File: src/rtl/bram_arb_pkg.sv
// bram_arb_pkg: shared widths, address-map limits, port ids and grant-state encoding.
package bram_arb_pkg;
    localparam int ADDR_W       = 14;
    localparam int DATA_W       = 8;
    localparam int DEPTH        = 15360;
    localparam int PROT_LIMIT   = 8192;
    localparam int STARVE_LIMIT = 4;
    localparam int STARVE_W     = $clog2(STARVE_LIMIT + 1);
    localparam logic PORT_CPU = 1'b0;
    localparam logic PORT_LDR = 1'b1;
    typedef enum logic {CPU_PRI, LDR_FORCE} grant_state_e;
    typedef logic [STARVE_W-1:0] starve_t;
    typedef struct packed {
        logic valid;
        logic port;
        logic rd;
        logic oor;
        logic err;
    } resp_t;
endpackage

File: src/rtl/bram_arbiter_if.sv
// bram_arbiter_if: request/response lines of the CPU and LDR ports plus the block-RAM side.
interface bram_arbiter_if;
    import bram_arb_pkg::*;
    logic              cpu_valid, cpu_we, cpu_ready, cpu_ack;
    logic [ADDR_W-1:0] cpu_addr;
    logic [DATA_W-1:0] cpu_wdata, cpu_rdata;
    logic              ldr_valid, ldr_we, ldr_ready, ldr_ack;
    logic [ADDR_W-1:0] ldr_addr;
    logic [DATA_W-1:0] ldr_wdata, ldr_rdata;
    logic              wp_en, ram_we, err;
    logic [ADDR_W-1:0] ram_addr, ram_addr_w;
    logic [DATA_W-1:0] ram_din, ram_dout;
    modport master (
        output cpu_valid, cpu_we, cpu_addr, cpu_wdata,
        output ldr_valid, ldr_we, ldr_addr, ldr_wdata,
        output wp_en, ram_dout,
        input  cpu_ready, cpu_ack, cpu_rdata, ldr_ready, ldr_ack, ldr_rdata,
        input  ram_we, ram_addr, ram_addr_w, ram_din, err
    );
    modport slave (
        input  cpu_valid, cpu_we, cpu_addr, cpu_wdata,
        input  ldr_valid, ldr_we, ldr_addr, ldr_wdata,
        input  wp_en, ram_dout,
        output cpu_ready, cpu_ack, cpu_rdata, ldr_ready, ldr_ack, ldr_rdata,
        output ram_we, ram_addr, ram_addr_w, ram_din, err
    );
endinterface

File: src/rtl/bram_arb_grant.sv
// bram_arb_grant: fixed CPU priority; LDR wins once after STARVE_LIMIT consecutive lost cycles.
module bram_arb_grant
    import bram_arb_pkg::*;
(
    input  logic clk,
    input  logic reset_n,
    input  logic cpu_valid,
    input  logic ldr_valid,
    output logic grant_cpu,
    output logic grant_ldr
);
    grant_state_e state_q;
    starve_t      starve_q, starve_d;
    always_comb begin
        grant_ldr = reset_n && ldr_valid && (state_q == LDR_FORCE || !cpu_valid);
        grant_cpu = reset_n && cpu_valid && !grant_ldr;
        starve_d  = (grant_ldr || !ldr_valid) ? '0 : grant_cpu ? starve_q + starve_t'(1) : starve_q;
    end
    always_ff @(posedge clk or negedge reset_n) begin
        if (!reset_n) begin
            state_q  <= CPU_PRI;
            starve_q <= '0;
        end else begin
            starve_q <= starve_d;
            state_q  <= (state_q == CPU_PRI)
                      ? ((starve_d == starve_t'(STARVE_LIMIT)) ? LDR_FORCE : CPU_PRI)
                      : ((grant_ldr || !ldr_valid) ? CPU_PRI : LDR_FORCE);
        end
    end
endmodule

File: src/rtl/bram_arbiter.sv
// bram_arbiter: two-port block-RAM arbiter with ROM write protection and out-of-range handling.
// Accesses issue to the RAM in the accept cycle; ack, rdata and err follow one cycle later.
module bram_arbiter
    import bram_arb_pkg::*;
(
    input logic           clk,
    input logic           reset_n,
    bram_arbiter_if.slave bus
);
    localparam logic [ADDR_W-1:0] DEPTH_A = ADDR_W'(DEPTH);
    localparam logic [ADDR_W-1:0] PROT_A  = ADDR_W'(PROT_LIMIT);
    logic              grant_cpu, grant_ldr, acc, req_we, oor, blocked;
    logic [ADDR_W-1:0] req_addr;
    logic [DATA_W-1:0] req_wdata, rd_data, cpu_rdata_q, ldr_rdata_q;
    resp_t             resp_q, resp_d;
    bram_arb_grant u_grant (
        .clk       (clk),
        .reset_n   (reset_n),
        .cpu_valid (bus.cpu_valid),
        .ldr_valid (bus.ldr_valid),
        .grant_cpu (grant_cpu),
        .grant_ldr (grant_ldr)
    );
    always_comb begin
        acc            = grant_cpu || grant_ldr;
        req_we         = grant_ldr ? bus.ldr_we    : bus.cpu_we;
        req_addr       = grant_ldr ? bus.ldr_addr  : bus.cpu_addr;
        req_wdata      = grant_ldr ? bus.ldr_wdata : bus.cpu_wdata;
        oor            = req_addr >= DEPTH_A;
        // LDR writes bypass protection so the host can load the ROM image
        blocked        = grant_cpu && bus.wp_en && req_addr < PROT_A;
        bus.cpu_ready  = grant_cpu;
        bus.ldr_ready  = grant_ldr;
        bus.ram_we     = acc && req_we && !oor && !blocked;
        bus.ram_addr   = (acc && !oor) ? req_addr : '0;
        bus.ram_addr_w = bus.ram_addr;
        bus.ram_din    = bus.ram_we ? req_wdata : '0;
        resp_d         = '{valid: acc, port: grant_ldr ? PORT_LDR : PORT_CPU, rd: !req_we,
                           oor: oor, err: oor || (req_we && blocked)};
        rd_data        = resp_q.oor ? '1 : bus.ram_dout;
        bus.cpu_ack    = resp_q.valid && resp_q.port == PORT_CPU;
        bus.ldr_ack    = resp_q.valid && resp_q.port == PORT_LDR;
        bus.cpu_rdata  = (bus.cpu_ack && resp_q.rd) ? rd_data : cpu_rdata_q;
        bus.ldr_rdata  = (bus.ldr_ack && resp_q.rd) ? rd_data : ldr_rdata_q;
        bus.err        = resp_q.valid && resp_q.err;
    end
    always_ff @(posedge clk or negedge reset_n) begin
        if (!reset_n) begin
            resp_q      <= '0;
            cpu_rdata_q <= '0;
            ldr_rdata_q <= '0;
        end else begin
            resp_q      <= resp_d;
            cpu_rdata_q <= bus.cpu_rdata;
            ldr_rdata_q <= bus.ldr_rdata;
        end
    end
endmodule

File: src/flat_wrapper.sv
// flat-port wrapper written by rule: the top's interface ports become plain ports
module bram_arbiter_flat import bram_arb_pkg::*;
  (clk, reset_n, bus_cpu_valid, bus_cpu_we, bus_cpu_addr, bus_cpu_wdata, bus_ldr_valid, bus_ldr_we, bus_ldr_addr, bus_ldr_wdata, bus_wp_en, bus_ram_dout, bus_cpu_ready, bus_cpu_ack, bus_cpu_rdata, bus_ldr_ready, bus_ldr_ack, bus_ldr_rdata, bus_ram_we, bus_ram_addr, bus_ram_addr_w, bus_ram_din, bus_err);
  bram_arbiter_if bus_i ();
  input logic clk;
  input logic reset_n;
  input wire logic [$bits(bus_i.cpu_valid)-1:0] bus_cpu_valid;
  input wire logic [$bits(bus_i.cpu_we)-1:0] bus_cpu_we;
  input wire logic [$bits(bus_i.cpu_addr)-1:0] bus_cpu_addr;
  input wire logic [$bits(bus_i.cpu_wdata)-1:0] bus_cpu_wdata;
  input wire logic [$bits(bus_i.ldr_valid)-1:0] bus_ldr_valid;
  input wire logic [$bits(bus_i.ldr_we)-1:0] bus_ldr_we;
  input wire logic [$bits(bus_i.ldr_addr)-1:0] bus_ldr_addr;
  input wire logic [$bits(bus_i.ldr_wdata)-1:0] bus_ldr_wdata;
  input wire logic [$bits(bus_i.wp_en)-1:0] bus_wp_en;
  input wire logic [$bits(bus_i.ram_dout)-1:0] bus_ram_dout;
  output wire logic [$bits(bus_i.cpu_ready)-1:0] bus_cpu_ready;
  output wire logic [$bits(bus_i.cpu_ack)-1:0] bus_cpu_ack;
  output wire logic [$bits(bus_i.cpu_rdata)-1:0] bus_cpu_rdata;
  output wire logic [$bits(bus_i.ldr_ready)-1:0] bus_ldr_ready;
  output wire logic [$bits(bus_i.ldr_ack)-1:0] bus_ldr_ack;
  output wire logic [$bits(bus_i.ldr_rdata)-1:0] bus_ldr_rdata;
  output wire logic [$bits(bus_i.ram_we)-1:0] bus_ram_we;
  output wire logic [$bits(bus_i.ram_addr)-1:0] bus_ram_addr;
  output wire logic [$bits(bus_i.ram_addr_w)-1:0] bus_ram_addr_w;
  output wire logic [$bits(bus_i.ram_din)-1:0] bus_ram_din;
  output wire logic [$bits(bus_i.err)-1:0] bus_err;
  assign bus_i.cpu_valid = bus_cpu_valid;
  assign bus_i.cpu_we = bus_cpu_we;
  assign bus_i.cpu_addr = bus_cpu_addr;
  assign bus_i.cpu_wdata = bus_cpu_wdata;
  assign bus_i.ldr_valid = bus_ldr_valid;
  assign bus_i.ldr_we = bus_ldr_we;
  assign bus_i.ldr_addr = bus_ldr_addr;
  assign bus_i.ldr_wdata = bus_ldr_wdata;
  assign bus_i.wp_en = bus_wp_en;
  assign bus_i.ram_dout = bus_ram_dout;
  assign bus_cpu_ready = bus_i.cpu_ready;
  assign bus_cpu_ack = bus_i.cpu_ack;
  assign bus_cpu_rdata = bus_i.cpu_rdata;
  assign bus_ldr_ready = bus_i.ldr_ready;
  assign bus_ldr_ack = bus_i.ldr_ack;
  assign bus_ldr_rdata = bus_i.ldr_rdata;
  assign bus_ram_we = bus_i.ram_we;
  assign bus_ram_addr = bus_i.ram_addr;
  assign bus_ram_addr_w = bus_i.ram_addr_w;
  assign bus_ram_din = bus_i.ram_din;
  assign bus_err = bus_i.err;
  bram_arbiter u_core (.clk(clk), .reset_n(reset_n), .bus(bus_i));
endmodule
File: config.mk
export PLATFORM = asap7
export DESIGN_NAME = bram_arbiter_flat
export DESIGN_NICKNAME = d
export VERILOG_FILES = /design/src/rtl/bram_arb_pkg.sv /design/src/rtl/bram_arbiter_if.sv /design/src/rtl/bram_arb_grant.sv /design/src/rtl/bram_arbiter.sv /design/src/flat_wrapper.sv
export SDC_FILE = /design/constraint.sdc
export NUM_CORES = 1
export LEC_CHECK = 0
export BUFFER_PORTS_ARGS = -buffer_cell BUFx3_ASAP7_75t_R
export CAP_MARGIN = 20
export CELL_PAD_IN_SITES_DETAIL_PLACEMENT = 1
export CELL_PAD_IN_SITES_GLOBAL_PLACEMENT = 2
export CORE_MARGIN = 1
export CORE_UTILIZATION = 28
export CORNER = TC
export CTS_CLUSTER_SIZE = 28
export DETAILED_ROUTE_END_ITERATION = 8
export PLACE_DENSITY = 0.85
export SYNTH_ARGS = -nofsm -noshare
export SYNTH_HDL_FRONTEND = slang
export SYNTH_SLANG_ARGS = --single-unit
File: constraint.sdc
# times in ps, capacitances in fF
create_clock -name clk -period 520 [get_ports clk]
set_input_delay 52 -clock clk [delete_from_list [all_inputs] [get_ports clk]]
set_output_delay 52 -clock clk [all_outputs]
set_load 0.5 [all_outputs]
File: asap7_excerpts/config.mk
# Some lines of asap7/config.mk
# A value set with ?= is a default, which the design's own settings replace.
export DONT_USE_CELLS          = *x1p*_ASAP7* *xp*_ASAP7*
export DONT_USE_CELLS          += SDF* ICG*
export IO_PLACER_H             ?= M4
export IO_PLACER_V             ?= M5
export MIN_ROUTING_LAYER       ?= M2
export MIN_CLK_ROUTING_LAYER   ?= M4
export MAX_ROUTING_LAYER       ?= M7
File: asap7_excerpts/tech.lef
# Some lines of asap7/lef/asap7_tech_1x_201209.lef
LAYER M2
  TYPE ROUTING ;
  DIRECTION HORIZONTAL ;
  WIDTH 0.018 ;
  PITCH 0.045 0.036 ;
END M2
LAYER M3
  TYPE ROUTING ;
  DIRECTION VERTICAL ;
  PITCH 0.036 ;
  WIDTH 0.018 ;
END M3
LAYER M4
  TYPE ROUTING ;
  DIRECTION HORIZONTAL ;
  PITCH 0.048 ;
  WIDTH 0.024 ;
END M4
LAYER M5
  TYPE ROUTING ;
  DIRECTION VERTICAL ;
  PITCH 0.048 ;
  WIDTH 0.024 ;
END M5
LAYER M6
  TYPE ROUTING ;
  DIRECTION HORIZONTAL ;
  PITCH 0.064 ;
  WIDTH 0.032 ;
END M6
LAYER M7
  TYPE ROUTING ;
  DIRECTION VERTICAL ;
  PITCH 0.064 ;
  WIDTH 0.032 ;
  TYPE ROUTING ;
  DIRECTION VERTICAL ;
END M7
# Some lines of asap7/lef/asap7sc7p5t_28_R_1x_220121a.lef
SITE asap7sc7p5t
  CLASS CORE ;
  SIZE 0.054 BY 0.270 ;
END asap7sc7p5t
File: asap7_excerpts/setRC.tcl
# Some lines of asap7/setRC.tcl
# Resistance in kohm and capacitance in fF, per um of wire. Final timing uses extracted values instead.
set_layer_rc -layer M2 -resistance 4.62311E-02 -capacitance 1.84542E-01
set_layer_rc -layer M3 -resistance 3.63251E-02 -capacitance 1.53955E-01
set_layer_rc -layer M4 -resistance 2.03083E-02 -capacitance 1.89434E-01
set_layer_rc -layer M5 -resistance 1.93005E-02 -capacitance 1.71593E-01
set_layer_rc -layer M6 -resistance 1.18619E-02 -capacitance 1.76146E-01
set_layer_rc -layer M7 -resistance 1.25311E-02 -capacitance 1.47030E-01
set_wire_rc -signal -resistance 3.23151E-02 -capacitance 1.73323E-01
set_wire_rc -clock -resistance 5.13971E-02 -capacitance 1.44549E-01
File: asap7_excerpts/cells.lib
/* Excerpt of the cell library that the flow read, with its values unchanged. Cells: for some kinds
   of gate, the type with the most total area after synthesis (run 1). It also covers part of the
   worst setup path after layout (run 1). Delay tables are given for some arcs of that path. Further
   tables are examples, with their first few index points only. All files have the units and
   conditions of the first. Everything else is left out. */
/* asap7/lib/NLDM/asap7sc7p5t_AO_RVT_TT_nldm_211120.lib.gz */
library (asap7sc7p5t_AO_RVT_TT_nldm_211120) {
  delay_model : table_lookup;
  capacitive_load_unit (1,ff);
  leakage_power_unit : "1pW";
  time_unit : "1ps";
  voltage_unit : "1V";
  nom_temperature : 25;
  nom_voltage : 0.7;
  operating_conditions (PVT_0P7V_25C) {
    process : 1;
    temperature : 25;
    voltage : 0.7;
  }
  cell (AO21x1_ASAP7_75t_R) {
    area : 0.08748;
    leakage_power () {
      value : 121.333;
    }
    pin (Y) {
      direction : output;
      function : "(A1 * A2) + (B)";
    }
    pin (A1) {
      direction : input;
      capacitance : 0.556025;
    }
    pin (A2) {
      direction : input;
      capacitance : 0.57002;
    }
    pin (B) {
      direction : input;
      capacitance : 0.570737;
    }
  }
}
/* asap7/lib/NLDM/asap7sc7p5t_INVBUF_RVT_TT_nldm_220122.lib.gz */
library (asap7sc7p5t_INVBUF_RVT_TT_nldm_211120) {
  lu_table_template (delay_template_7x7_x1) {
    variable_1 : input_net_transition;
    variable_2 : total_output_net_capacitance;
  }
  cell (BUFx2_ASAP7_75t_R) {
    area : 0.0729;
    leakage_power () {
      value : 136.426;
    }
    pin (Y) {
      direction : output;
      function : "A";
    }
    pin (A) {
      direction : input;
      capacitance : 0.534279;
    }
  }
  cell (BUFx3_ASAP7_75t_R) {
    area : 0.08748;
    pin (Y) {
      direction : output;
      function : "A";
      timing () {
        related_pin : "A";
        timing_sense : positive_unate;
        timing_type : combinational;
        cell_fall (delay_template_7x7_x1) {
          index_1 ("5, 10, 20, 40, 80, 160, 320");
          index_2 ("1.44, 2.88, 5.76, 11.52, 23.04, 46.08, 92.16");
          values ( \
            "16.6395, 18.8667, 22.6254, 29.2754, 41.9648, 67.0208, 116.975", \
            "18.3329, 20.5664, 24.3236, 30.9962, 43.6936, 68.7655, 118.733", \
            "22.0225, 24.2364, 27.9728, 34.4761, 47.1618, 72.2073, 122.171", \
            "28.2286, 30.5576, 34.4179, 41.1153, 53.6814, 78.6843, 128.637", \
            "36.802, 39.3076, 43.3931, 50.3196, 63.009, 88.0221, 137.98", \
            "48.5232, 51.374, 55.7983, 62.9923, 75.8811, 100.929, 150.946", \
            "64.3952, 67.6884, 72.6856, 80.5673, 93.6845, 118.575, 168.232" \
          );
        }
      }
    }
    pin (A) {
      direction : input;
      capacitance : 0.62959;
    }
  }
  cell (INVx1_ASAP7_75t_R) {
    area : 0.04374;
    leakage_power () {
      value : 51.1588;
    }
    pin (Y) {
      direction : output;
      function : "!A";
    }
    pin (A) {
      direction : input;
      capacitance : 0.619928;
    }
  }
}
/* asap7/lib/NLDM/asap7sc7p5t_SEQ_RVT_TT_nldm_220123.lib */
library (asap7sc7p5t_SEQ_RVT_TT_nldm_220123) {
  lu_table_template (delay_template_7x7) {
    variable_1 : input_net_transition;
    variable_2 : total_output_net_capacitance;
  }
  power_lut_template (passive_power_template_7x1) {
    variable_1 : input_transition_time;
  }
  cell (DFFASRHQNx1_ASAP7_75t_R) {
    area : 0.37908;
    leakage_power () {
      value : 288.555;
    }
    pin (QN) {
      direction : output;
      function : "IQN";
      timing () {
        related_pin : "CLK";
        timing_sense : non_unate;
        timing_type : rising_edge;
        cell_fall (delay_template_7x7) {
          index_1 ("5, 10, 20, 40, 80, 160, 320");
          index_2 ("0.72, 1.44, 2.88, 5.76, 11.52, 23.04, 46.08");
          values ( \
            "52.3163, 58.133, 67.2161, 80.6453, 102.26, 141.037, 216.121", \
            "54.0278, 59.8579, 68.9454, 82.3745, 103.994, 142.767, 217.848", \
            "57.3852, 63.2169, 72.3062, 85.7377, 107.359, 146.133, 221.215", \
            "63.0432, 68.8819, 77.9739, 91.4094, 113.046, 151.79, 226.828", \
            "71.2421, 77.1001, 86.1947, 99.6339, 121.274, 160.028, 235.072", \
            "82.509, 88.3227, 97.4044, 110.844, 132.466, 171.227, 246.26", \
            "97.6352, 103.419, 112.47, 125.896, 147.549, 186.348, 261.403" \
          );
        }
      }
    }
    pin (CLK) {
      direction : input;
      capacitance : 0.462899;
      internal_power () {
        when : "(!D * !RESETN * !SETN * !QN)";
        rise_power (passive_power_template_7x1) {
          index_1 ("5, 10, 20");
          values ( \
            "0.267014, 0.264108, 0.259228" \
          );
        }
      }
    }
    pin (D) {
      direction : input;
      capacitance : 0.561679;
    }
    pin (RESETN) {
      direction : input;
      capacitance : 0.73979;
    }
    pin (SETN) {
      direction : input;
      capacitance : 1.07945;
    }
    ff (IQN,IQNN) {
      clear : "!SETN";
      clocked_on : "CLK";
      next_state : "!D";
      preset : "!RESETN";
    }
  }
}
/* asap7/lib/NLDM/asap7sc7p5t_SIMPLE_RVT_TT_nldm_211120.lib.gz */
library (asap7sc7p5t_SIMPLE_RVT_TT_nldm_211120) {
  lu_table_template (delay_template_7x7_x1) {
    variable_1 : input_net_transition;
    variable_2 : total_output_net_capacitance;
  }
  cell (AND3x1_ASAP7_75t_R) {
    area : 0.08748;
    leakage_power () {
      value : 100.76;
    }
    pin (Y) {
      direction : output;
      function : "(A * B * C)";
      timing () {
        related_pin : "A";
        timing_sense : positive_unate;
        timing_type : combinational;
        cell_rise (delay_template_7x7_x1) {
          index_1 ("5, 10, 20, 40, 80, 160, 320");
          index_2 ("0.72, 1.44, 2.88, 5.76, 11.52, 23.04, 46.08");
          values ( \
            "21.9032, 25.6856, 32.1542, 43.9193, 66.7778, 112.209, 202.934", \
            "23.199, 27.0287, 33.423, 45.264, 68.1175, 113.545, 204.27", \
            "26.0651, 29.7847, 36.242, 48.0587, 70.9473, 116.391, 207.117", \
            "30.938, 34.7693, 41.3084, 53.1461, 75.9972, 121.454, 212.187", \
            "37.527, 41.366, 47.9587, 60.032, 83.1851, 128.678, 219.423", \
            "46.8281, 50.8046, 57.4809, 69.4922, 92.6312, 138.593, 229.408", \
            "59.5596, 63.9331, 70.9588, 83.0421, 106.127, 151.84, 243.007" \
          );
        }
      }
    }
    pin (A) {
      direction : input;
      capacitance : 0.589755;
    }
    pin (B) {
      direction : input;
      capacitance : 0.553015;
    }
    pin (C) {
      direction : input;
      capacitance : 0.55229;
    }
  }
}
# Yosys cells after proc, flatten, opt, wreduce, memory -nomap -nowiden
# Cells that the tools add are included.
# classes
n_addsub	1
order_cmp	2
n_eq_ne	1
n_mux	14
n_bitwise	1
n_reduce_logical	26
# op_table
op	count
$mux W8	5
$mux W14	2
$logic_and A1 B1 Y1	16
$ge A14 B14 Y1 const B	1
$lt A14 B14 Y1 const B	1
$logic_not A1 Y1	6
$mux W3	2
$mux W1	5
$logic_or A1 B1 Y1	4
$add A3 B1 Y3 const B	1
$eq A3 B3 Y1 const B	1
$not A1 Y1	1
# totals
ff_bits	25
word_cells	54

# Longest topological paths before layout
# Gate-level depths: netlist (run 1).
# logic_depth
ltp_word	10
depth_mapped	6
mapped_depth_nobuf	5

# Modules after synthesis
# Synthesis (run 1) repeated with hierarchy kept, for this count alone.
# unflattened
hier_cells	203
area_unflattened_um2	25.996
# by_module_without_submodules
mod	n_inst	cells_per_inst	area_per_inst_um2	seq_area_each_um2
bram_arbiter	1	175	22.234	7.961
bram_arb_grant	1	28	3.762	1.516

# Worst setup path before layout (run 1)
# OpenSTA, ideal clock, no wires.
# synth_path
path_type	register to output
from	register u_core.u_grant.state_q
to	output port bus_ram_addr_w[0]
arrival_time_ps	231.2
setup_slack_ps	236.8
stages_incl_launch_ff	7
n_path_buf	2
path_cell_list	DFFASRHQNx1 > NAND2x2 > AND3x1 > AOI211x1 > BUFx3 > AND2x2 > BUFx2
# synth_between
elab_chain_len	7
elab_cells_between_ends	10
# synth_lines
item	line_no	source
from (decl)	bram_arb_grant.sv:12	grant_state_e state_q;
from (signal assigned)	bram_arb_grant.sv:25	state_q <= (state_q == CPU_PRI)
$logic_or A1 B1 Y1 (*)	bram_arb_grant.sv:15	grant_ldr = reset_n && ldr_valid && (state_q == LDR_FORCE || !cpu_valid);
$logic_and A1 B1 Y1 (*)	bram_arb_grant.sv:15	
$mux W14 / $logic_not A1 Y1 (equally long branches)	bram_arbiter.sv:27, bram_arb_grant.sv:16	
$ge A14 B14 Y1 / $logic_and A1 B1 Y1 (equally long branches)	bram_arbiter.sv:29, bram_arb_grant.sv:16	
$logic_not A1 Y1 / $logic_or A1 B1 Y1 (equally long branches)	bram_arbiter.sv:35, bram_arbiter.sv:25	
$logic_and A1 B1 Y1	bram_arbiter.sv:35	bus.ram_addr = (acc && !oor) ? req_addr : '0;
$mux W14 (*)	bram_arbiter.sv:35	
to (decl)	flat_wrapper.sv:25	output wire logic [$bits(bus_i.ram_addr_w)-1:0] bus_ram_addr_w;
# Mark *: on every way between the ends. The rest lies on a longest branch, timed or not.

# Worst setup path after layout (run 1)
# layout_path
from	register u_core.u_grant.state_q
to	output port bus_ram_addr_w[1]
# Same word-level chain as after synthesis.

# The excerpt's cells in the synthesized netlist (run 1)
# synth_cell_usage
cell	count	total_area_um2
DFFASRHQNx1	25	9.477
AND3x1	48	4.199
AO21x1	26	2.274
BUFx2	22	1.604
INVx1	21	0.919
BUFx3	2	0.175
types not in the excerpt (20)	64	6.780
all cells	208	25.428

# Cell delays on the worst setup path of the routed design (run 1)
# With extracted wires. A load is pins plus wire; the timer also models wire resistance, so a delay can differ from the table's value at that load.
# layout_launch
path_type	register to output
launch_clock_arrival_ps	49.8
# layout_arcs
cell	pins	edges	input_wire_delay_ps	input_slew_ps	fanout	load_cap_fF	cell_delay_ps
DFFASRHQNx1	CLK->QN	rise->fall	0.0	42.7	2	2.98	78.8
NAND2x2	B->Y	fall->rise	0.5	39.4	28	21.53	58.9
AND3x1	A->Y	rise->rise	6.3	110.0	2	1.55	45.3
AOI211x1	B->Y	rise->fall	0.1	21.6	11	6.89	33.5
BUFx3	A->Y	fall->fall	1.8	99.4	13	8.62	49.2
AND2x2	A->Y	fall->fall	1.9	28.6	2	1.58	28.5
BUFx3	A->Y	fall->fall	0.2	10.9	1	0.83	17.7
# layout_capture
arrival_time_ps	372.5
t_required_ps	468.0
setup_slack_ps	95.5

==> impl_metrics.toml, run 1 <==
[detailed_routing]
viasPerCell = 5.86
drc = 0
vias = 2332
firstDrtPassIters = 2
wl_um = 717
wl_per_cell_um = 1.80
ant_nets = 0
drt_first_iter_violations = 60

[logic_synthesis]
synth-seq-cells = 25
synth-xor-area-share_pct = 0.631
synth_area_per_cell_um2 = 0.122
synth_comb_area_leader = "simple AND/OR/NAND/NOR gates"
synth_adder_area_share_pct = 0
synth_compound_area_share_pct = 20.2
yosysWarnings = 1
netlist_area_um2 = 25.4
synth-simple-area-share_pct = 30.8
ys_types = 26
netlist_instances = 208
ys_seq_area_share_pct = 37.3

[place]
dp_slack_ps = 136
dp_hpwl_um = 596
io_buffers = 116
place_congestion = 0.571

[final_layout]
n_antenna_cell = 0
areaGrowthSynthToFinish_pct = 47.2
fill_cells = 617
num-nets-final = 390
final_util_pct = 43.1
drive_gt1_share_pct = 45.8

[timing]
max_slew_margin_pct = 65.6
hold_viol_final = 0
period_minus_slack_ps = 425
rsz0062_at_grt = "no"
finalMaxSlewViolations = 0
fin_setup_tns_ps = 0
finalClockSkew_ps = 5.92
worst_pin_slew_ps = 110
finalSetupViolCount = 0
final.period_utilization_pct = 81.6
final.setup.worst_slack_ps = 95.5
max_freq_ghz = 2.36

[power_and_ir_drop]
ir_drop_mv = 1.20
p_comb_share_pct = 39.9
p_int_uw = 109
sw_frac_of_total_pct = 30.0
p_seq_share_pct = 40.5
p_clk_share_pct = 19.6
power_density_nw_per_um2 = 4170
p_leak_nw = 31.9
switchingPower_uw = 46.9

[global_route]
grt_max_degree = 31
grt_pass1_vias = 2303
grt-ovfl-total = 0
grt_pass1_wl_um = 1140
grtUsageTotal_pct = 6.46

[worst_setup_path]
slowest_stage = "DFFASRHQNx1"
ff2ff_setup_slack_ps = 232
timing.critical_path.arrival_ps = 373
end_kind = "output pin"
cp.required_ps = 468
rr_startpoint = "u_core.u_grant.state_q"
r2r-end = "u_core.u_grant.state_q"
crit_fanout = 28
crit_path_start_kind = "register"
criticalPathCategory = "register to output pin"
cp_top_family = "simple AND/OR/NAND/NOR gates"
crit_chain = "NAND2x2 -> AND3x1 -> AOI211x1 -> BUFx3 -> AND2x2 -> BUFx3"
rr_worst_depth = 5
max_stage_delay_ps = 79
cpMostUsedCell = "BUFx3"
crit_cells = 6
critPathBufInv = 2

[clocking]
cts-root-buf = "BUFx2"
worstSkewPairLatency_ps = 50
cts_tree = "done"
cts_buffers = 3
h-tree-depth = 1
ctsHoldBuffers = 0
ctsResizeCount = 0
clock_sinks = 25
post-cts-setup-buffers = 0
cts.clk_slew.worst_paths_ps = 43
cts.path.max_buffers = 2

[die]
coreArea_um2 = 86.8
initial_utilization_pct = 29.3
rows = 34
dieWidth_um = 11.5
dieArea_um2 = 133
io_pins = 117
die_h_um = 11.5

[hold_path]
hp-class = "primary input to asynchronous set/reset pin"

[outcome]
status = "complete, no violations"

[job]
cap_violations = 0
[metrics by stage]
stage	instances	total power, mW	hold WS [ps]	instance area, µm²
after floorplan	232	0.0948	30.8	26.5
after global placement	394	0.128	55.3	37.0
after detailed placement	394	0.128	55.9	37.0
after CTS	398	0.158	4.28	37.4
after global routing	398	0.163	2.79	37.4
final	398	0.156	4.18	37.4
[cell usage after synthesis (all sizes together)]
master      n  area share, %
OR2         3            1.0
OAI21       2           0.92
AO32        1           0.46
NOR3        1           0.63
XNOR2       1           0.63
INV        22            3.8
AND4        3            1.2
OR3         2           0.69
BUF        24            7.0
DFFASRHQN  25             37
NOR2        3            1.0
AOI211      1           0.69
NAND2       5            2.2
AOI21      17            7.8
TIEHI       1           0.17
OA31        1           0.86
AND2       19            6.8
OA22        1           0.57
OR4         1           0.40
AND3       49             17
AO21       26            8.9
[cells by family after synthesis]
group	Yosys count
simple gates	86
compound gates	49
buf+inv	46
flops	25
xor+xnor	1
other cells	1
[flip-flops by register name, indices dropped and copies added (netlist names)]
name,flops
u_core.cpu_rdata_q,8
u_core.u_grant.starve_q,3
u_core.resp_q,5
u_core.ldr_rdata_q,8
u_core.u_grant.state_q,1
[per-layer routing]
layer	wire, µm	vias up	part of all wire [%]	track usage [%]
M4	114	49	16	5.08
M7	0	-	0	0
M5	28	0	3.9	1.85
M2	271	1195	38	14.1
M3	304	179	42	11.1
M6	0	0	0	0
M1	-	909	-	-
[power by group through the flow]
stage / clock network [mW] / registers, mW / logic, mW
final: 0.0306 / 0.0633 / 0.0623
after global routing: 0.0331 / 0.0639 / 0.0658
after CTS: 0.0314 / 0.0635 / 0.0632
after detailed placement: 0 / 0.0653 / 0.0631
after global placement: 0 / 0.0651 / 0.0628
after floorplan: 0 / 0.0646 / 0.0301
[layout by cell type, fill, tap and decap left out, types with 2 or more instances in the layout]
master / instances
AO21x1: 26
BUFx3: 118
OAI21x1: 2
TIEHIx1: 25
AND3x1: 48
BUFx2: 3
AOI21x1: 17
NAND2x1: 3
OR2x2: 3
NAND2x2: 2
INVx1: 21
AND4x1: 3
NOR2x1: 3
DFFASRHQNx1: 25
OR3x1: 2
AND2x2: 18
[how the worst max path moves through the flow]
stage,start,end,slack (ps)
CTS,u_core.u_grant.state_q,bus_ram_addr_w[1],98
global placement,reset_n,bus_ram_din[4],137
global route,u_core.u_grant.state_q,bus_ram_addr_w[1],79
finish,u_core.u_grant.state_q,bus_ram_addr_w[1],95
detailed placement,reset_n,bus_ram_din[4],136
floorplan,u_core.u_grant.state_q,bus_ram_addr_w[0],237
[area by class of cell]
| type | instances | area [µm²] | share of cell area [%] |
|---|---|---|---|
| multi-input combinational | 136 | 13.2 | 35.1 |
| tap | 68 | 1.98 | 5.30 |
| timing repair buffer | 118 | 10.3 | 27.6 |
| tie | 25 | 1.09 | 2.92 |
| sequential | 25 | 9.48 | 25.3 |
| clock buffer | 4 | 0.423 | 1.13 |
| inverter | 22 | 0.977 | 2.61 |
[worst reg2reg max path, stage delays in order (launching register included)]
cell and delay (ps):
DFFASRHQNx1 76, NAND2x2 45, NAND2x2 35, BUFx3 45
AND4x1 50, AO32x1 26
No activity file was read; power rests on OpenSTA's default activity.
==> run 2, diff against run 1 <==
--- a/config.mk
+++ b/config.mk
@@ -10,11 +10,11 @@
 export CELL_PAD_IN_SITES_DETAIL_PLACEMENT = 1
 export CELL_PAD_IN_SITES_GLOBAL_PLACEMENT = 2
 export CORE_MARGIN = 1
-export CORE_UTILIZATION = 28
+export CORE_UTILIZATION = 23
 export CORNER = TC
 export CTS_CLUSTER_SIZE = 28
 export DETAILED_ROUTE_END_ITERATION = 8
-export PLACE_DENSITY = 0.85
+export PLACE_DENSITY = 0.74
 export SYNTH_ARGS = -nofsm -noshare
 export SYNTH_HDL_FRONTEND = slang
 export SYNTH_SLANG_ARGS = --single-unit
==> constraint.sdc (replaced) <==
# times in ps, capacitances in fF
create_clock -name clk -period 370 [get_ports clk]
set_input_delay 37 -clock clk [delete_from_list [all_inputs] [get_ports clk]]
set_output_delay 37 -clock clk [all_outputs]
set_load 0.5 [all_outputs]
==> run 2 against run 1 <==
Flip-flop and latch count unchanged; clock skew down 0.060 ps; design area up 1.7%; clock-buffer cell count unchanged; critical path depth is the same; routed wire length increased by 5.6%; final cell count up 3.3%; non-clock buffer count increased by 4; utilization decreased by 7.7 points.
==> impl_metrics.toml, run 2 (same netlist as run 1, synthesis figures left out) <==
[timing]
max_slew_margin_pct = 63.9
period_minus_slack_ps = 348
finalMaxSlewViolations = 0
hold_viol_final = 0
rsz0062_at_grt = "no"
fin_setup_tns_ps = 0
max_freq_ghz = 2.88
finalClockSkew_ps = 5.86
finalSetupViolCount = 0
final.period_utilization_pct = 94.0
worst_pin_slew_ps = 116

[job]
cap_violations = 0

[worst_setup_path]
slowest_stage = "DFFASRHQNx1"
ff2ff_setup_slack_ps = 136
crit_chain = "NAND2x2 -> BUFx4f -> AND3x1 -> OA22x2 -> AND3x2 -> BUFx3"
end_kind = "output pin"
timing.critical_path.arrival_ps = 311
crit_fanout = 17
max_stage_delay_ps = 79
criticalPathCategory = "register to output pin"
r2r-end = "u_core.u_grant.state_q"
rr_worst_depth = 5
cp.required_ps = 333
rr_startpoint = "u_core.u_grant.state_q"
crit_path_start_kind = "register"

[detailed_routing]
ant_nets = 0
m4WireLength_um = 130
m3_length_um = 314
drt_first_iter_violations = 30
firstDrtPassIters = 3
wl_m2_um = 274
vias = 2341
wl_per_cell_um = 1.84
wl_um = 757
drc = 0
viasPerCell = 5.70

[hold_path]
hp-start = "bus_ldr_valid"
min_to = "u_core.u_grant.starve_q[2]"
hp-class = "primary input to register"
holdPathStages = 2

[clocking]
worstSkewPairLatency_ps = 50
cts-root-buf = "BUFx2"
cts_tree = "done"
cts.path.max_buffers = 2
cts.clk_slew.worst_paths_ps = 38
cts_buffers = 3
h-tree-depth = 1
clock_sinks = 25

[final_layout]
final_cell_mix = "BUFx3 (119), AND3x1 (48), AO21x1 (26)"
layout.cells.non_filler = 411
drive_gt1_share_pct = 46.3
num-nets-final = 395
n_antenna_cell = 0
reg_top3 = "u_core.cpu_rdata_q (8), u_core.ldr_rdata_q (8), u_core.resp_q (5)"
final_common_cell = "BUFx3"
areaGrowthSynthToFinish_pct = 49.7

[global_route]
grt-ovfl-total = 0
grtUsageTotal_pct = 5.86
grt_pass1_wl_um = 1180
grt_pass1_vias = 2364
grt_max_degree = 27

[die]
initial_utilization_pct = 23.7
dieWidth_um = 12.5
io_pins = 117
die_h_um = 12.5
coreArea_um2 = 107
dieArea_um2 = 157
rows = 38

[power_and_ir_drop]
p_leak_nw = 32.1
power_density_nw_per_um2 = 5560
ir_drop_mv = 2.65

[place]
dp_hpwl_um = 627
place_congestion = 0.578
dp_cells = 403
io_buffers = 116

[outcome]
status = "complete, no violations"
==> run 2: cell types whose count changed in the layout (fill, tap and decap cells not counted) <==
cell / previous run / this run
AOI211x1: 1 / 2
BUFx10: 1 / 0
BUFx2: 3 / 6
BUFx3: 118 / 119
BUFx4f: 0 / 1
==> run 2: routing by layer <==
layer  track usage, %  up-vias  share of wire [%]
M7                  0        -                  0
M6                  0        0                  0
M5               1.97        0                4.9
M4               4.51       50                 17
M3               10.2      163                 41
M2               12.5     1206                 36
M1                  -      922                  -
==> run 2: worst max-delay path by stage <==
stage | end | depth (start not counted) | startpoint | slack (ps)
2_1_floorplan | bus_ram_addr_w[0] | 6 | u_core.u_grant.state_q | 102
3_3_place_gp | bus_ram_addr[7] | 6 | reset_n | 6
3_5_place_dp | bus_ram_addr_w[9] | 6 | reset_n | 8
4_1_cts | bus_ram_din[4] | 6 | u_core.u_grant.state_q | 1
5_1_grt | bus_ram_din[4] | 6 | u_core.u_grant.state_q | 9
6_report | bus_ram_din[4] | 6 | u_core.u_grant.state_q | 22
==> run 2: critical path: cells and delay by family, from the launching register on <==
| family | cells | cell delay, ps |
|---|---|---|
| AO/OA/AOI/OAI | 1 | 37 |
| AND/OR/NAND/NOR | 3 | 92 |
| buffers and inverters | 2 | 52 |
| flip-flops | 1 | 79 |
==> run 2: metrics by stage <==
stage / hold WS (ps) / instance area [µm²] / setup slack, ps / utilization (%) / total power [mW]
6_report: 5.06 / 38.1 / 22.2 / 35.4 / 0.212
5_1_grt: 2.94 / 38.1 / 9.08 / 35.4 / 0.221
4_1_cts: 3.67 / 38.0 / 1.37 / 35.3 / 0.214
3_5_place_dp: 37.8 / 37.3 / 7.57 / 34.7 / 0.181
3_3_place_gp: 37.2 / 37.3 / 5.68 / 34.7 / 0.181
2_1_floorplan: 15.8 / 26.5 / 102 / - / 0.133
==> run 2: power breakdown <==
part	internal (mW)	switching, mW	leakage (nW)
Clock	0.0111	0.0229	0.273
Combinational	0.0525	0.0363	27.4
Sequential	0.0822	0.00671	4.46
Total	0.146	0.0658	32.1
==> run 2: repair_timing <==
item | CTS | global route
resized for setup | 1 | 0
cloned | 1 | 0
endpoints found under the setup margin | 37 | 37
pin swaps | 1 | 1
endpoints found under the hold margin | 11 | 0
hold buffers | 2 | 0
setup buffers | 0 | 1
==> run 2: cell type report <==
cell class / instances / area, µm²
clock buffer: 4 / 0.292
multi-input combinational: 137 / 13.3
timing repair buffer: 122 / 10.7
tie: 25 / 1.09
fill: 681 / 69.4
inverter: 22 / 0.977
tap: 76 / 2.22
sequential: 25 / 9.48
==> run 3, diff against run 2 <==
--- a/config.mk
+++ b/config.mk
@@ -5,16 +5,17 @@
 export SDC_FILE = /design/constraint.sdc
 export NUM_CORES = 1
 export LEC_CHECK = 0
+export ABC_AREA = 1
 export BUFFER_PORTS_ARGS = -buffer_cell BUFx3_ASAP7_75t_R
 export CAP_MARGIN = 20
 export CELL_PAD_IN_SITES_DETAIL_PLACEMENT = 1
 export CELL_PAD_IN_SITES_GLOBAL_PLACEMENT = 2
 export CORE_MARGIN = 1
-export CORE_UTILIZATION = 23
+export CORE_UTILIZATION = 25
 export CORNER = TC
 export CTS_CLUSTER_SIZE = 28
 export DETAILED_ROUTE_END_ITERATION = 8
-export PLACE_DENSITY = 0.74
+export PLACE_DENSITY = 0.75
 export SYNTH_ARGS = -nofsm -noshare
 export SYNTH_HDL_FRONTEND = slang
 export SYNTH_SLANG_ARGS = --single-unit
==> run 3 against run 2 <==
Utilization up 3.0 points; first-iteration DRC count down 53%; register-to-register slack worse by 8 ps; flip-flop and latch count unchanged; sequential share of layout area down 2.9 points; fmax down 5.9%; clock skew down 4.4 ps; clock power up 24%; critical path type unchanged; critical endpoint is now bus_ram_addr_w[11]; largest power group is now combinational cells; highest routed layer unchanged.
==> impl_metrics.toml, run 3 <==
[outcome]
status = "complete, no violations"

[detailed_routing]
wl_um = 819
wl_per_cell_um = 1.90
firstDrtPassIters = 2
vias = 2435
drt_first_iter_violations = 14
viasPerCell = 5.65
ant_nets = 0
drc = 0

[timing]
finalClockSkew_ps = 1.42
worst_pin_slew_ps = 110
final.period_utilization_pct = 99.9
hold_viol_final = 0
finalSetupViolCount = 0
final.setup.worst_slack_ps = 0.480
max_freq_ghz = 2.71
period_minus_slack_ps = 370
max_slew_margin_pct = 65.6
finalMaxSlewViolations = 0
hold_slack_ps = 6.12
rsz0062_at_grt = "yes"

[final_layout]
reg_top3 = "u_core.cpu_rdata_q (8), u_core.ldr_rdata_q (8), u_core.resp_q (5)"
final_common_cell = "BUFx3"
areaGrowthSynthToFinish_pct = 51.0
n_antenna_cell = 0
num-nets-final = 413
drive_gt1_share_pct = 49.0
final_util_pct = 38.4
final_cell_mix = "BUFx3 (136), AOI21x1 (39), AND3x1 (35)"

[clocking]
h-tree-depth = 1
cts_buffers = 3
cts_tree = "done"
clock_sinks = 25
worstSkewPairLatency_ps = 54
cts-root-buf = "BUFx4"
cts.clk_slew.worst_paths_ps = 29
cts.path.max_buffers = 2

[worst_setup_path]
ff2ff_setup_slack_ps = 128
timing.critical_path.arrival_ps = 333
slowest_stage = "DFFASRHQNx1"
crit_chain = "BUFx3 -> AND2x4 -> OAI21x1 -> OAI21x1 -> NAND2x2 -> OAI21x1 -> BUFx6f -> BUFx3 -> AOI21x1 -> BUFx3"
crit_fanout = 4
max_stage_delay_ps = 73
rr_startpoint = "u_core.u_grant.state_q"
r2r-end = "u_core.resp_q[0]"
rr_worst_depth = 8
end_kind = "output pin"
criticalPathCategory = "register to output pin"
cp_top_family = "buffers and inverters"
cp.required_ps = 333
critPathBufInv = 4
crit_path_start_kind = "register"

[die]
dieArea_um2 = 161
die_h_um = 12.7
rows = 39
io_pins = 117
initial_utilization_pct = 25.4
dieWidth_um = 12.7
coreArea_um2 = 112

[place]
io_buffers = 116
place_congestion = 0.572
dp_slack_ps = 17.3
dp_hpwl_um = 689

[logic_synthesis]
ys_seq_area_share_pct = 33.3
netlist_instances = 206
synthTopCellsByArea = "DFFASRHQNx1 (33%), AOI21x1 (16%), AND3x1 (11%), NOR2x2 (5.6%), BUFx2 (5.1%)"
synth_comb_area_leader = "simple AND/OR/NAND/NOR gates"
synth_adder_area_share_pct = 0
ys_async_sr_fraction_pct = 100
yosysWarnings = 1
synth-simple-area-share_pct = 33.8
synthTopCellsByCount = "AOI21x1 (39), AND3x1 (35), DFFASRHQNx1 (25), BUFx2 (20), INVx1 (19)"
synth-xor-area-share_pct = 0.564
ys_types = 24
netlist_area_um2 = 28.5
synth_ff_type = "DFFASRHQNx1"
synth.most_common_cell = "AOI21x1"
synth_area_per_cell_um2 = 0.138
synth_compound_area_share_pct = 21.1
yosys.area.top_type_share_pct = 33.3
synth-seq-cells = 25
synth_top_area_cell = "DFFASRHQNx1"

[global_route]
grt_pass1_vias = 2514
grtUsageTotal_pct = 6.05
grt_max_degree = 27
grt-ovfl-total = 0
grt_pass1_wl_um = 1270

[job]
cap_violations = 0

[power_and_ir_drop]
ir_drop_mv = 2.31
power_density_nw_per_um2 = 5670
total_power_uw = 244
p_leak_nw = 35.8

[hold_path]
hp-class = "primary input to asynchronous set/reset pin"
==> run 3: report_power, final <==
part / internal (mW) / leakage, nW / switching [mW]
Sequential: 0.0828 / 4.45 / 0.00683
Combinational: 0.0618 / 30.9 / 0.0506
Clock: 0.0161 / 0.460 / 0.0257
Total: 0.161 / 35.8 / 0.0832
==> run 3: kinds of logic (layout without fill, tap and decap cells) <==
family                 after synthesis  after routing
AO/OA/AOI/OAI                       52             52
buffers and inverters               43            166
XOR/XNOR                             1              1
other                                1             25
AND/OR/NAND/NOR                     84             84
flip-flops                          25             25
==> run 3: final cells by class <==
type | instances | area (µm²)
tie cells | 25 | 1.09
inverters | 19 | 0.831
multi-input cells | 137 | 15.8
well taps | 78 | 2.27
fillers | 702 | 69.0
repair buffers | 143 | 13.1
clock inverters | 1 | 0.0875
clock buffers | 3 | 0.306
flip-flops and latches | 25 | 9.48
==> run 3: worst max path at each step <==
stage | slack [ps] | cells past startpoint | startpoint | to
5_1_grt | -15 | 10 | u_core.u_grant.state_q | bus_ram_addr[1]
6_report | 0.5 | 10 | u_core.u_grant.state_q | bus_ram_addr_w[11]
4_1_cts | -5 | 9 | u_core.u_grant.state_q | bus_ram_din[0]
2_1_floorplan | 70 | 8 | u_core.u_grant.state_q | bus_ram_addr_w[11]
3_3_place_gp | 26 | 8 | u_core.u_grant.state_q | bus_ram_din[2]
3_5_place_dp | 17 | 8 | u_core.u_grant.state_q | bus_ram_din[0]
==> run 3: per-layer routing <==
layer	track usage, %	wire length (µm)	vias up
M7	0	0	-
M3	11.9	390	162
M5	2.26	50	0
M4	4.15	108	61
M2	11.5	271	1268
M6	0	0	0
M1	-	-	944
==> run 3: metrics by stage <==
| step | area, µm² | std cells | TNS, ps |
|---|---|---|---|
| after detailed placement | 40.2 | 406 | 0 |
| after CTS | 41.9 | 422 | -34.1 |
| final | 43.0 | 431 | 0 |
| after floorplan | 29.5 | 230 | 0 |
| after global placement | 40.2 | 406 | 0 |
| after global routing | 43.0 | 431 | -396 |
==> run 3: repair_timing <==
action / 4_1_cts / 5_1_grt
cloned: 1 / 1
pin swaps: 3 / 3
setup buffers: 11 / 8
setup endpoints to repair: 35 / 35
hold buffers: 0 / 0
resized for setup: 7 / 2
